<file path="config.mk">
export PLATFORM = asap7
export DESIGN_NAME = multicycle_control
export DESIGN_NICKNAME = d
export VERILOG_FILES = /design/src/rtl/multicycle_control.sv
export SDC_FILE = /design/constraint.sdc
export NUM_CORES = 1
export LEC_CHECK = 0
export BUFFER_PORTS_ARGS = -buffer_cell BUFx2_ASAP7_75t_R
export CAP_MARGIN = 30
export CORE_MARGIN = 2.5
export CORE_UTILIZATION = 44
export CORNER = BC
export DETAILED_ROUTE_END_ITERATION = 8
export GPL_TIMING_DRIVEN = 0
export PLACE_DENSITY = 0.74
export SYNTH_ARGS = -nofsm -noshare
export SYNTH_HDL_FRONTEND = slang
export SYNTH_SLANG_ARGS = --single-unit
</file>
<file path="constraint.sdc">
# times in ps, capacitances in fF
create_clock -name clk -period 325 [get_ports clk]
set_input_delay 81.25 -clock clk [delete_from_list [all_inputs] [get_ports clk]]
set_output_delay 81.25 -clock clk [all_outputs]
set_load 2 [all_outputs]
</file>
<file path="src/rtl/multicycle_control.sv">
// ---------------------------------------------------------------------------
// multicycle_control
//
// Control sequencer for the multi-cycle MIPS datapath. It steps each
// instruction through fetch, decode and the execution states for its class,
// and drives the PC, IR, register-file, ALU-mux and memory controls every
// cycle. FETCH, MEMRD and MEMWR stall on mem_ready so the unified memory may
// take any number of cycles.
//
// Supported opcodes: R-type, j, beq, bne, addi, andi, lw, sw. An unsupported
// opcode pulses illegal_op in DECODE and the instruction retires as a nop.
//
// Ports
//   clk        in   system clock, rising-edge active
//   reset      in   asynchronous, active-high reset (forces IDLE)
//   opcode     in   IR[31:26], valid from the cycle after IRWrite
//   mem_ready  in   memory access completes this cycle
//   PCWrite    out  unconditional PC load
//   BeqSig     out  PC load if ALU zero
//   BneSig     out  PC load if ALU not zero
//   IorD       out  memory address select: 0 = PC, 1 = ALUOut
//   MemRead    out  memory read request
//   MemWrite   out  memory write request
//   IRWrite    out  instruction register load
//   MemtoReg   out  write-back data select: 1 = MDR
//   RegDst     out  destination register select: 1 = rd
//   RegWrite   out  register-file write
//   ALUSrcA    out  ALU A select: 0 = PC, 1 = rs
//   ALUSrcB    out  ALU B select: 00 rt, 01 4, 10 imm, 11 imm << 2
//   ALUOp      out  000 add, 001 sub, 010 funct, 011 addi, 100 andi
//   PCSource   out  00 ALU result, 01 ALUOut, 10 jump target
//   illegal_op out  one-cycle pulse on an unsupported opcode
//   state_out  out  current state code, zero-extended to STATE_W (>= 4)
// ---------------------------------------------------------------------------
module multicycle_control #(
  parameter int STATE_W = 4
) (
  input  logic               clk,
  input  logic               reset,
  input  logic [5:0]         opcode,
  input  logic               mem_ready,
  output logic               PCWrite,
  output logic               BeqSig,
  output logic               BneSig,
  output logic               IorD,
  output logic               MemRead,
  output logic               MemWrite,
  output logic               IRWrite,
  output logic               MemtoReg,
  output logic               RegDst,
  output logic               RegWrite,
  output logic               ALUSrcA,
  output logic [1:0]         ALUSrcB,
  output logic [2:0]         ALUOp,
  output logic [1:0]         PCSource,
  output logic               illegal_op,
  output logic [STATE_W-1:0] state_out
);

  typedef enum logic [3:0] {
    S_IDLE   = 4'd0,
    S_FETCH  = 4'd1,
    S_DECODE = 4'd2,
    S_MEMADR = 4'd3,
    S_MEMRD  = 4'd4,
    S_MEMWB  = 4'd5,
    S_MEMWR  = 4'd6,
    S_EXEC   = 4'd7,
    S_RWB    = 4'd8,
    S_BRANCH = 4'd9,
    S_IEXEC  = 4'd10,
    S_IWB    = 4'd11,
    S_JUMP   = 4'd12
  } state_e;

  localparam logic [5:0] OP_RTYPE = 6'b000000;
  localparam logic [5:0] OP_J     = 6'b000010;
  localparam logic [5:0] OP_BEQ   = 6'b000100;
  localparam logic [5:0] OP_BNE   = 6'b000101;
  localparam logic [5:0] OP_ADDI  = 6'b001000;
  localparam logic [5:0] OP_ANDI  = 6'b001100;
  localparam logic [5:0] OP_LW    = 6'b100011;
  localparam logic [5:0] OP_SW    = 6'b101011;

  state_e state_q;
  state_e state_d;

  // -------------------------------------------------------------------------
  // Next-state logic
  // -------------------------------------------------------------------------
  always_comb begin
    // NOTE: assign a default before the case so every path drives state_d;
    // a missing branch would otherwise infer a latch.
    state_d = state_q;
    case (state_q)
      S_IDLE:   state_d = S_FETCH;
      S_FETCH:  if (mem_ready) state_d = S_DECODE;
      S_DECODE: begin
        case (opcode)
          OP_LW, OP_SW:     state_d = S_MEMADR;
          OP_RTYPE:         state_d = S_EXEC;
          OP_BEQ, OP_BNE:   state_d = S_BRANCH;
          OP_ADDI, OP_ANDI: state_d = S_IEXEC;
          OP_J:             state_d = S_JUMP;
          // Unsupported opcode retires as a nop; PC already advanced in FETCH.
          default:          state_d = S_FETCH;
        endcase
      end
      // Only lw and sw reach MEMADR, so anything that is not lw is a store.
      S_MEMADR: state_d = (opcode == OP_LW) ? S_MEMRD : S_MEMWR;
      S_MEMRD:  if (mem_ready) state_d = S_MEMWB;
      S_MEMWB:  state_d = S_FETCH;
      S_MEMWR:  if (mem_ready) state_d = S_FETCH;
      S_EXEC:   state_d = S_RWB;
      S_RWB:    state_d = S_FETCH;
      S_BRANCH: state_d = S_FETCH;
      S_IEXEC:  state_d = S_IWB;
      S_IWB:    state_d = S_FETCH;
      S_JUMP:   state_d = S_FETCH;
      // Codes 13..15 are unused and recover through IDLE.
      default:  state_d = S_IDLE;
    endcase
  end

  // -------------------------------------------------------------------------
  // State register. Reset is asynchronous so a reset in the middle of a
  // memory wait drops every request before the next edge.
  // -------------------------------------------------------------------------
  always_ff @(posedge clk or posedge reset) begin
    // NOTE: sequential state uses non-blocking assignment so every flop
    // samples the pre-edge value of its inputs.
    if (reset) begin
      state_q <= S_IDLE;
    end else begin
      state_q <= state_d;
    end
  end

  // -------------------------------------------------------------------------
  // Output decode. IRWrite/PCWrite in FETCH follow mem_ready in the same
  // cycle, and illegal_op/branch/ALUOp follow the opcode that is only valid
  // from DECODE onward, so the controls are decoded from the current state
  // rather than registered one cycle ahead.
  // -------------------------------------------------------------------------
  always_comb begin
    PCWrite    = 1'b0;
    BeqSig     = 1'b0;
    BneSig     = 1'b0;
    IorD       = 1'b0;
    MemRead    = 1'b0;
    MemWrite   = 1'b0;
    IRWrite    = 1'b0;
    MemtoReg   = 1'b0;
    RegDst     = 1'b0;
    RegWrite   = 1'b0;
    ALUSrcA    = 1'b0;
    ALUSrcB    = 2'b00;
    ALUOp      = 3'b000;
    PCSource   = 2'b00;
    illegal_op = 1'b0;

    case (state_q)
      S_FETCH: begin
        MemRead = 1'b1;
        ALUSrcB = 2'b01;
        // PC + 4 and the instruction word commit only on the completing cycle.
        IRWrite = mem_ready;
        PCWrite = mem_ready;
      end
      S_DECODE: begin
        // Branch target PC + (imm << 2) is computed speculatively into ALUOut.
        ALUSrcB = 2'b11;
        case (opcode)
          OP_RTYPE, OP_J, OP_BEQ, OP_BNE,
          OP_ADDI, OP_ANDI, OP_LW, OP_SW: illegal_op = 1'b0;
          default:                        illegal_op = 1'b1;
        endcase
      end
      S_MEMADR: begin
        ALUSrcA = 1'b1;
        ALUSrcB = 2'b10;
      end
      S_MEMRD: begin
        MemRead = 1'b1;
        IorD    = 1'b1;
      end
      S_MEMWB: begin
        RegWrite = 1'b1;
        MemtoReg = 1'b1;
      end
      S_MEMWR: begin
        MemWrite = 1'b1;
        IorD     = 1'b1;
      end
      S_EXEC: begin
        ALUSrcA = 1'b1;
        ALUOp   = 3'b010;
      end
      S_RWB: begin
        RegWrite = 1'b1;
        RegDst   = 1'b1;
      end
      S_BRANCH: begin
        ALUSrcA  = 1'b1;
        ALUOp    = 3'b001;
        PCSource = 2'b01;
        BeqSig   = (opcode == OP_BEQ);
        BneSig   = (opcode == OP_BNE);
      end
      S_IEXEC: begin
        ALUSrcA = 1'b1;
        ALUSrcB = 2'b10;
        ALUOp   = (opcode == OP_ANDI) ? 3'b100 : 3'b011;
      end
      S_IWB: begin
        RegWrite = 1'b1;
      end
      S_JUMP: begin
        PCWrite  = 1'b1;
        PCSource = 2'b10;
      end
      default: begin
        // IDLE and unused codes drive every control low.
      end
    endcase
  end

  // Zero-extend the 4-bit state code onto the debug port.
  always_comb begin
    state_out      = '0;
    state_out[3:0] = state_q;
  end

  // -------------------------------------------------------------------------
  // Structural invariants of the control word.
  // -------------------------------------------------------------------------
  a_mem_excl: assert property (@(posedge clk) disable iff (reset)
    !(MemRead && MemWrite));
  a_write_excl: assert property (@(posedge clk) disable iff (reset)
    $onehot0({RegWrite, PCWrite, MemWrite}));
  a_branch_excl: assert property (@(posedge clk) disable iff (reset)
    !(BeqSig && BneSig));

endmodule

</file>
==> results of run 1 <==
[worst max path at each step]
stage | to | cells after the start | slack (ps) | start
6_report | ALUOp[1] | 7 | 45 | opcode[0]
3_5_place_dp | ALUOp[1] | 7 | 46 | opcode[0]
2_1_floorplan | ALUOp[1] | 5 | 84 | opcode[0]
3_3_place_gp | ALUOp[1] | 7 | 47 | opcode[0]
5_1_grt | ALUOp[1] | 7 | 41 | opcode[0]
4_1_cts | ALUOp[1] | 7 | 46 | opcode[0]
[cell usage after synthesis, types with 3 or more instances]
master / number
OA211x2: 8
AO32x1: 3
DFFASRHQNx1: 4
NOR2x1: 4
AO21x1: 5
OR3x1: 4
AND2x2: 13
INVx1: 10
AND3x1: 12
INVx2: 3
NAND2x1: 3
[critical path, cell delays in order]
cell and delay, ps:
BUFx2 14, INVx2 12, AND3x1 26, AND3x1 26, OR3x1 16, AOI21x1 7, BUFx2 16
[cell usage in the layout (no fill, tap or decap)]
cell type	instances
INVx2	3
INVx1	10
OR5x1	1
OA21x2	2
NAND2x1	3
AND5x1	2
AND3x1	12
OAI21x1	1
INVx3	1
BUFx2	36
AOI21x1	2
NOR2x1	4
AND4x1	2
AO21x1	5
AO211x2	1
AND2x2	13
AOI211x1	1
BUFx6f	2
OR2x2	2
AND4x2	1
OR4x1	2
OR3x1	4
OA211x2	8
TIEHIx1	4
AO32x1	3
AND2x4	1
INVx6	1
DFFASRHQNx1	4
[cells by family (layout without fill, tap and decap cells)]
logic type	Yosys count	count (layout)
simple gates	47	47
other cells	1	4
buf+inv	19	53
flops	4	4
compound gates	23	23
[power by group]
part | leakage (nW) | internal, mW | switching, mW
Sequential | 0.451 | 0.0309 | 0.0140
Combinational | 7.80 | 0.135 | 0.130
Clock | 0.130 | 0.0122 | 0.00770
Total | 8.39 | 0.178 | 0.152
[metrics by stage]
| step | util | instances | power, mW | hold slack [ps] | instance area, um^2 |
|---|---|---|---|---|---|
| after floorplan | - | 97 | 0.246 | 53.1 | 9.96 |
| after global placement | 0.656 | 160 | 0.309 | 58.5 | 13.2 |
| after global routing | 0.666 | 163 | 0.343 | 57.5 | 13.4 |
| final | 0.666 | 163 | 0.330 | 57.9 | 13.4 |
| after CTS | 0.666 | 163 | 0.332 | 58.3 | 13.4 |
| after detailed placement | 0.656 | 160 | 0.312 | 59.0 | 13.2 |
[cell type report]
cell class                 count  share of cell area
tie                            4              0.0131
inverter                      15              0.0600
timing repair buffer          31               0.169
clock buffer                   3              0.0164
sequential                     4               0.113
buffer                         4              0.0327
tap                           32              0.0698
multi-input combinational     70               0.526
[metal layers]
metal | routed length, um | up-vias | part of all wire
M7 | 0 | - | 0
M6 | 0 | 0 | 0
M5 | 26 | 0 | 0.086
M4 | 41 | 24 | 0.14
M3 | 140 | 72 | 0.46
M2 | 95 | 520 | 0.31
M1 | - | 406 | -
==> key figures, run 1 <==
Final layout
  • Area of the multi-input gates: 7.03 um^2
  • Diode count: 0
  • FILL cells: ~140
  • Area growth, synth to finish: 36.1%
  • Register area: roughly 1.5 um^2
  • Layout cell share with drive strength beyond 1: 0.542
  • # nets final: roughly 140
  • Max reg flops: 4

Pwr
  • P_leak: approximately 8.4 nW
  • Max VDD drop: 6.39 mV
  • Pwr per Cell Area: 24700 nW/um^2

Clock network
  • Clk Latency, worst-skew pair: between 20 and 30 ps
  • Root buf cell: BUFx2
  • CTS tree: done
  • Clk buf depth: 2
  • TritonCTS Buffers: 3
  • Post-CTS setup buffer count: 0
  • H-tree levels: 1
  • Post-CTS Resized: 0
  • Clock-pin slew on the worst setup and hold paths: about 7.6 ps
  • Clock sink total: 4
  • Hold Buf Count CTS: 0

Synthesis
  • Synth Flop Type: DFFASRHQNx1
  • Adder-cell share of the synthesized area: 0
  • #FFs+latches synth: 4
  • Synth unique cells: 28
  • Ys Warns: 1
  • Area of the mapped netlist: between 9 and 10 um^2
  • Post-synthesis sequential area ratio: 0.154
  • Ys async rst share: 1.00
  • Simple-Gate Fraction of Synth Area: 0.442
  • Largest family of logic cells by synthesized area: simple AND/OR/NAND/NOR gates
  • Syn Inst Count: 94
  • Synth top area cells: DFFASRHQNx1 15%, AND2x2 12%, AND3x1 11%, OA211x2 9.5%, AO21x1 4.5%
  • Synth Area per Inst: between 0.1 and 0.15 um^2
  • Area leader, netlist: DFFASRHQNx1
  • Post-synthesis xor/xnor area fraction: 0
  • Synth top area share: 0.154
  • Post-synthesis compound-gate area fraction: 0.273

Min path
  • HP Class: in -> async

Global route
  • M2 usage: 0.0695
  • Grt M4 use: 0.0242
  • M3 Usage GRT: 0.0702
  • Gr busiest metal: M3
  • Gr usage total: 0.0379
  • GR Overflow Total: 0
  • Largest net degree at the start of global routing: 11
  • Global-route wire length before repair: between 400 and 500 um
  • Number of global-route vias before repair: 946

Critical path
  • Crit path max fanout: 7
  • R2R Setup Slk: 156 ps
  • Reg2reg start: state_out[1]
  • Worst Path Required: around 240 ps
  • CP arrival: roughly 200 ps
  • FF-to-FF End: state_out[1]
  • Startpoint Class: primary input
  • Setup CP Type: in -> out
  • Critical path endpoint category: output pin
  • Worst R2R Path Depth: 6

Timing
  • Final cycle utilization of the critical path: 0.862
  • Clock Skews: about 0.97 ps
  • Final hold vios: 0
  • Slew HR: 0.842
  • Max-slew violation count: 0
  • Unrepaired setup endpoints after global routing: no
  • Minimum clock period after layout: around 280 ps
  • Slew at the pin with the worst max-slew slack: about 51 ps
  • Final setup vio count: 0
  • Post-route setup slack: 44.8 ps
  • TNS Setup: 0 ps
  • Fmax: roughly 3600 MHz

Floorplanning
  • Die ar.: 94.6 um^2
  • Die span in y: between 9 and 10 um
  • Std cell rows: 16
  • I/O pin count: 32
  • Initial Util: 0.490
  • Core Region: 20.1 um^2
  • Die width: between 9 and 10 um

Place
  • HPWL Detailed: between 200 and 300 um
  • PortBufs: 31
  • Dpl ws: 46.3 ps
  • Gpl congestion: 0.480

Route
  • Vias: between 1000 and 1500
  • Number of remaining DRC errors: 0
  • Via density per instance: between 6 and 7
  • Final ANT Viol Nets: 0
  • Initial drt markers: between 60 and 70
  • DR WL/cell: roughly 1.9 um
  • Pre-Repair DR Iteration Count: 4
  • Final wirelength: between 300 and 400 um

Flow run
  • Maxcap violations: 0

Run status
  • Status: complete, no violations
Power figures use the tool's default switching activity.
==> run 2, diff against run 1 <==
CORE_ASPECT_RATIO = 1.1   (was not set)
clock period = 320 ps   (was 325 ps; I/O delays follow)
==> run 2 against run 1 <==
Net effect:
- clock skew hardly changed
- clock-buffer cell count unchanged
- clock power is essentially flat
==> key figures, run 2 (synthesis gave the netlist of run 1 again) <==
Run status
  • Status: complete, no violations

Final layout
  • # nets final: 142 (unchanged)
  • FILL cells: 147 (+3.5%)
  • Max reg flops: 4 (unchanged)
  • Diode count: 0 (unchanged)
  • Area growth, synth to finish: 36.6%
  • Layout cell share with drive strength beyond 1: 0.542 (unchanged)
  • Most frequent cells in the layout: 36 x BUFx2, 13 x AND2x2, 12 x AND3x1
  • Leading cell type in the layout, fill and taps excluded: BUFx2
  • Util after Layout: 0.661 (-0.00574)

Timing
  • Minimum clock period after layout: around 280 ps
  • Fmax: approximately 3600 MHz
  • Final setup vio count: 0 (unchanged)
  • Clock Skews: 0.933 ps (-0.0336 ps)
  • TNS Setup: 0 ps (unchanged)
  • Final cycle utilization of the critical path: 0.863
  • Slew HR: 0.844 (+0.00265)
  • Final hold vios: 0 (unchanged)
  • Slew at the pin with the worst max-slew slack: 49.8 ps (-0.849 ps)
  • Unrepaired setup endpoints after global routing: no
  • Max-slew violation count: 0 (unchanged)

Critical path
  • Worst Path Required: 240 ps (-4 ps)
  • Worst path cell trace: BUFx2 -> INVx2 -> AND3x1 -> AND3x1 -> OR3x1 -> AOI21x1 -> BUFx2
  • Worst R2R Path Depth: 6 (unchanged)
  • Critical path endpoint category: output pin
  • Startpoint Class: primary input
  • Crit path max fanout: 7 (unchanged)
  • Worst path slowest cell: AND3x1
  • Setup CP Type: in -> out
  • CP peak stage delay: 26 ps (about the same)
  • CP arrival: 196 ps (-3 ps)

Pwr
  • Power, Total: 0.332 mW (+0.44%)
  • Max VDD drop: 8.23 mV (+29%)
  • P_leak: 8.39 nW (unchanged)
  • Pwr per Cell Area: 24700 nW/um^2 (about the same)

Global route
  • Global-route wire length before repair: 471 um (+0.86%)
  • Number of global-route vias before repair: 1001 (+5.8%)
  • Gr usage total: 0.0373 (-0.000558)
  • Largest net degree at the start of global routing: 11 (unchanged)
  • GR Overflow Total: 0 (unchanged)

Clock network
  • Clk Latency, worst-skew pair: 25 ps (about the same)
  • Clock-pin slew on the worst setup and hold paths: 7 ps (about the same)
  • TritonCTS Buffers: 3 (unchanged)
  • H-tree levels: 1 (unchanged)
  • Post-CTS setup buffer count: 0 (unchanged)
  • Root buf cell: BUFx2
  • Hold Buf Count CTS: 0 (unchanged)
  • Clk buf depth: 2 (unchanged)
  • Clock sink total: 4 (unchanged)
  • Post-CTS Resized: 0 (unchanged)
  • CTS tree: done

Place
  • HPWL Detailed: 251 um (-3.3%)
  • Gpl congestion: 0.536 (+11%)
  • PortBufs: 31 (unchanged)

Floorplanning
  • Core Region: 20.3 um^2 (+1.3%)
  • I/O pin count: 32 (unchanged)
  • Initial Util: 0.483 (-0.00634)
  • Die width: 9.51 um (-2.3%)
  • Std cell rows: 17 (+1)
  • Die span in y: 9.96 um (+2.4%)
  • Die ar.: 94.6 um^2 (about the same)

Route
  • Vias: 1025 (+0.29%)
  • DR WL/cell: 1.76 um (-5.5%)
  • Final ANT Viol Nets: 0 (unchanged)
  • Via density per instance: 6.21 (-0.92%)
  • Initial drt markers: 11 (-83%)
  • Pre-Repair DR Iteration Count: 3 (-1)
  • Final wirelength: 290 um (-4.3%)
  • Number of remaining DRC errors: 0 (unchanged)

Min path
  • HP Class: in -> async

Flow run
  • Maxcap violations: 0 (unchanged)
==> run 2: cell counts in the layout (fill, tap and decap cells not counted) <==
No cell type changed its count.
==> run 2: metrics by stage <==
step / std cells / hold WS [ps] / setup slack [ps] / instance area, um^2
2_1_floorplan: 97 / 53.1 / 81.4 / 9.96
3_3_place_gp: 162 / 58.4 / 44.9 / 13.2
3_5_place_dp: 162 / 59.7 / 44.6 / 13.2
4_1_cts: 165 / 57.6 / 44.5 / 13.4
5_1_grt: 165 / 57.7 / 39.4 / 13.4
6_report: 165 / 57.3 / 43.8 / 13.4
==> run 2: final cells by class <==
cell class	count	area (um^2)	share of cell area
tap	34	0.991	0.0738
multi-input combinational	70	7.03	0.523
sequential	4	1.52	0.113
tie	4	0.175	0.0130
inverter	15	0.802	0.0597
buffer	4	0.437	0.0326
timing repair buffer	31	2.26	0.168
clock buffer	3	0.219	0.0163
==> run 2: worst paths after layout <==
check                             startpoint           end  slack, ps
min in group clk                state_out[1]  state_out[3]         60
max in group asynchronous              reset  state_out[0]        253
worst max register to register  state_out[1]  state_out[1]        151
worst min-delay path                   reset  state_out[2]         57
worst min register to register  state_out[1]  state_out[3]         60
worst max-delay path               opcode[0]      ALUOp[1]         44
==> run 2: where the power goes <==
| group | switching, mW | total [mW] | leakage [nW] | internal (mW) |
|---|---|---|---|---|
| registers | 0.0138 | 0.0452 | 0.451 | 0.0314 |
| clock network | 0.00722 | 0.0195 | 0.130 | 0.0123 |
| logic | 0.130 | 0.267 | 7.80 | 0.137 |
==> run 2: critical path: cells and delay by family <==
family,cells,cell delay (ps)
AOI/OAI and AO/OA,1,7
and+or+nand+nor,3,65
buffers and inverters,3,42
==> run 2: per-layer routing <==
metal	share of wire	vias to the layer above	wire (um)	GRT usage
M4	0.13	18	37	0.0205
M7	0	-	0	0
M2	0.32	528	93	0.0704
M3	0.50	73	146	0.0766
M5	0.038	0	11	0.0138
M6	0	0	0	0
M1	-	406	-	-
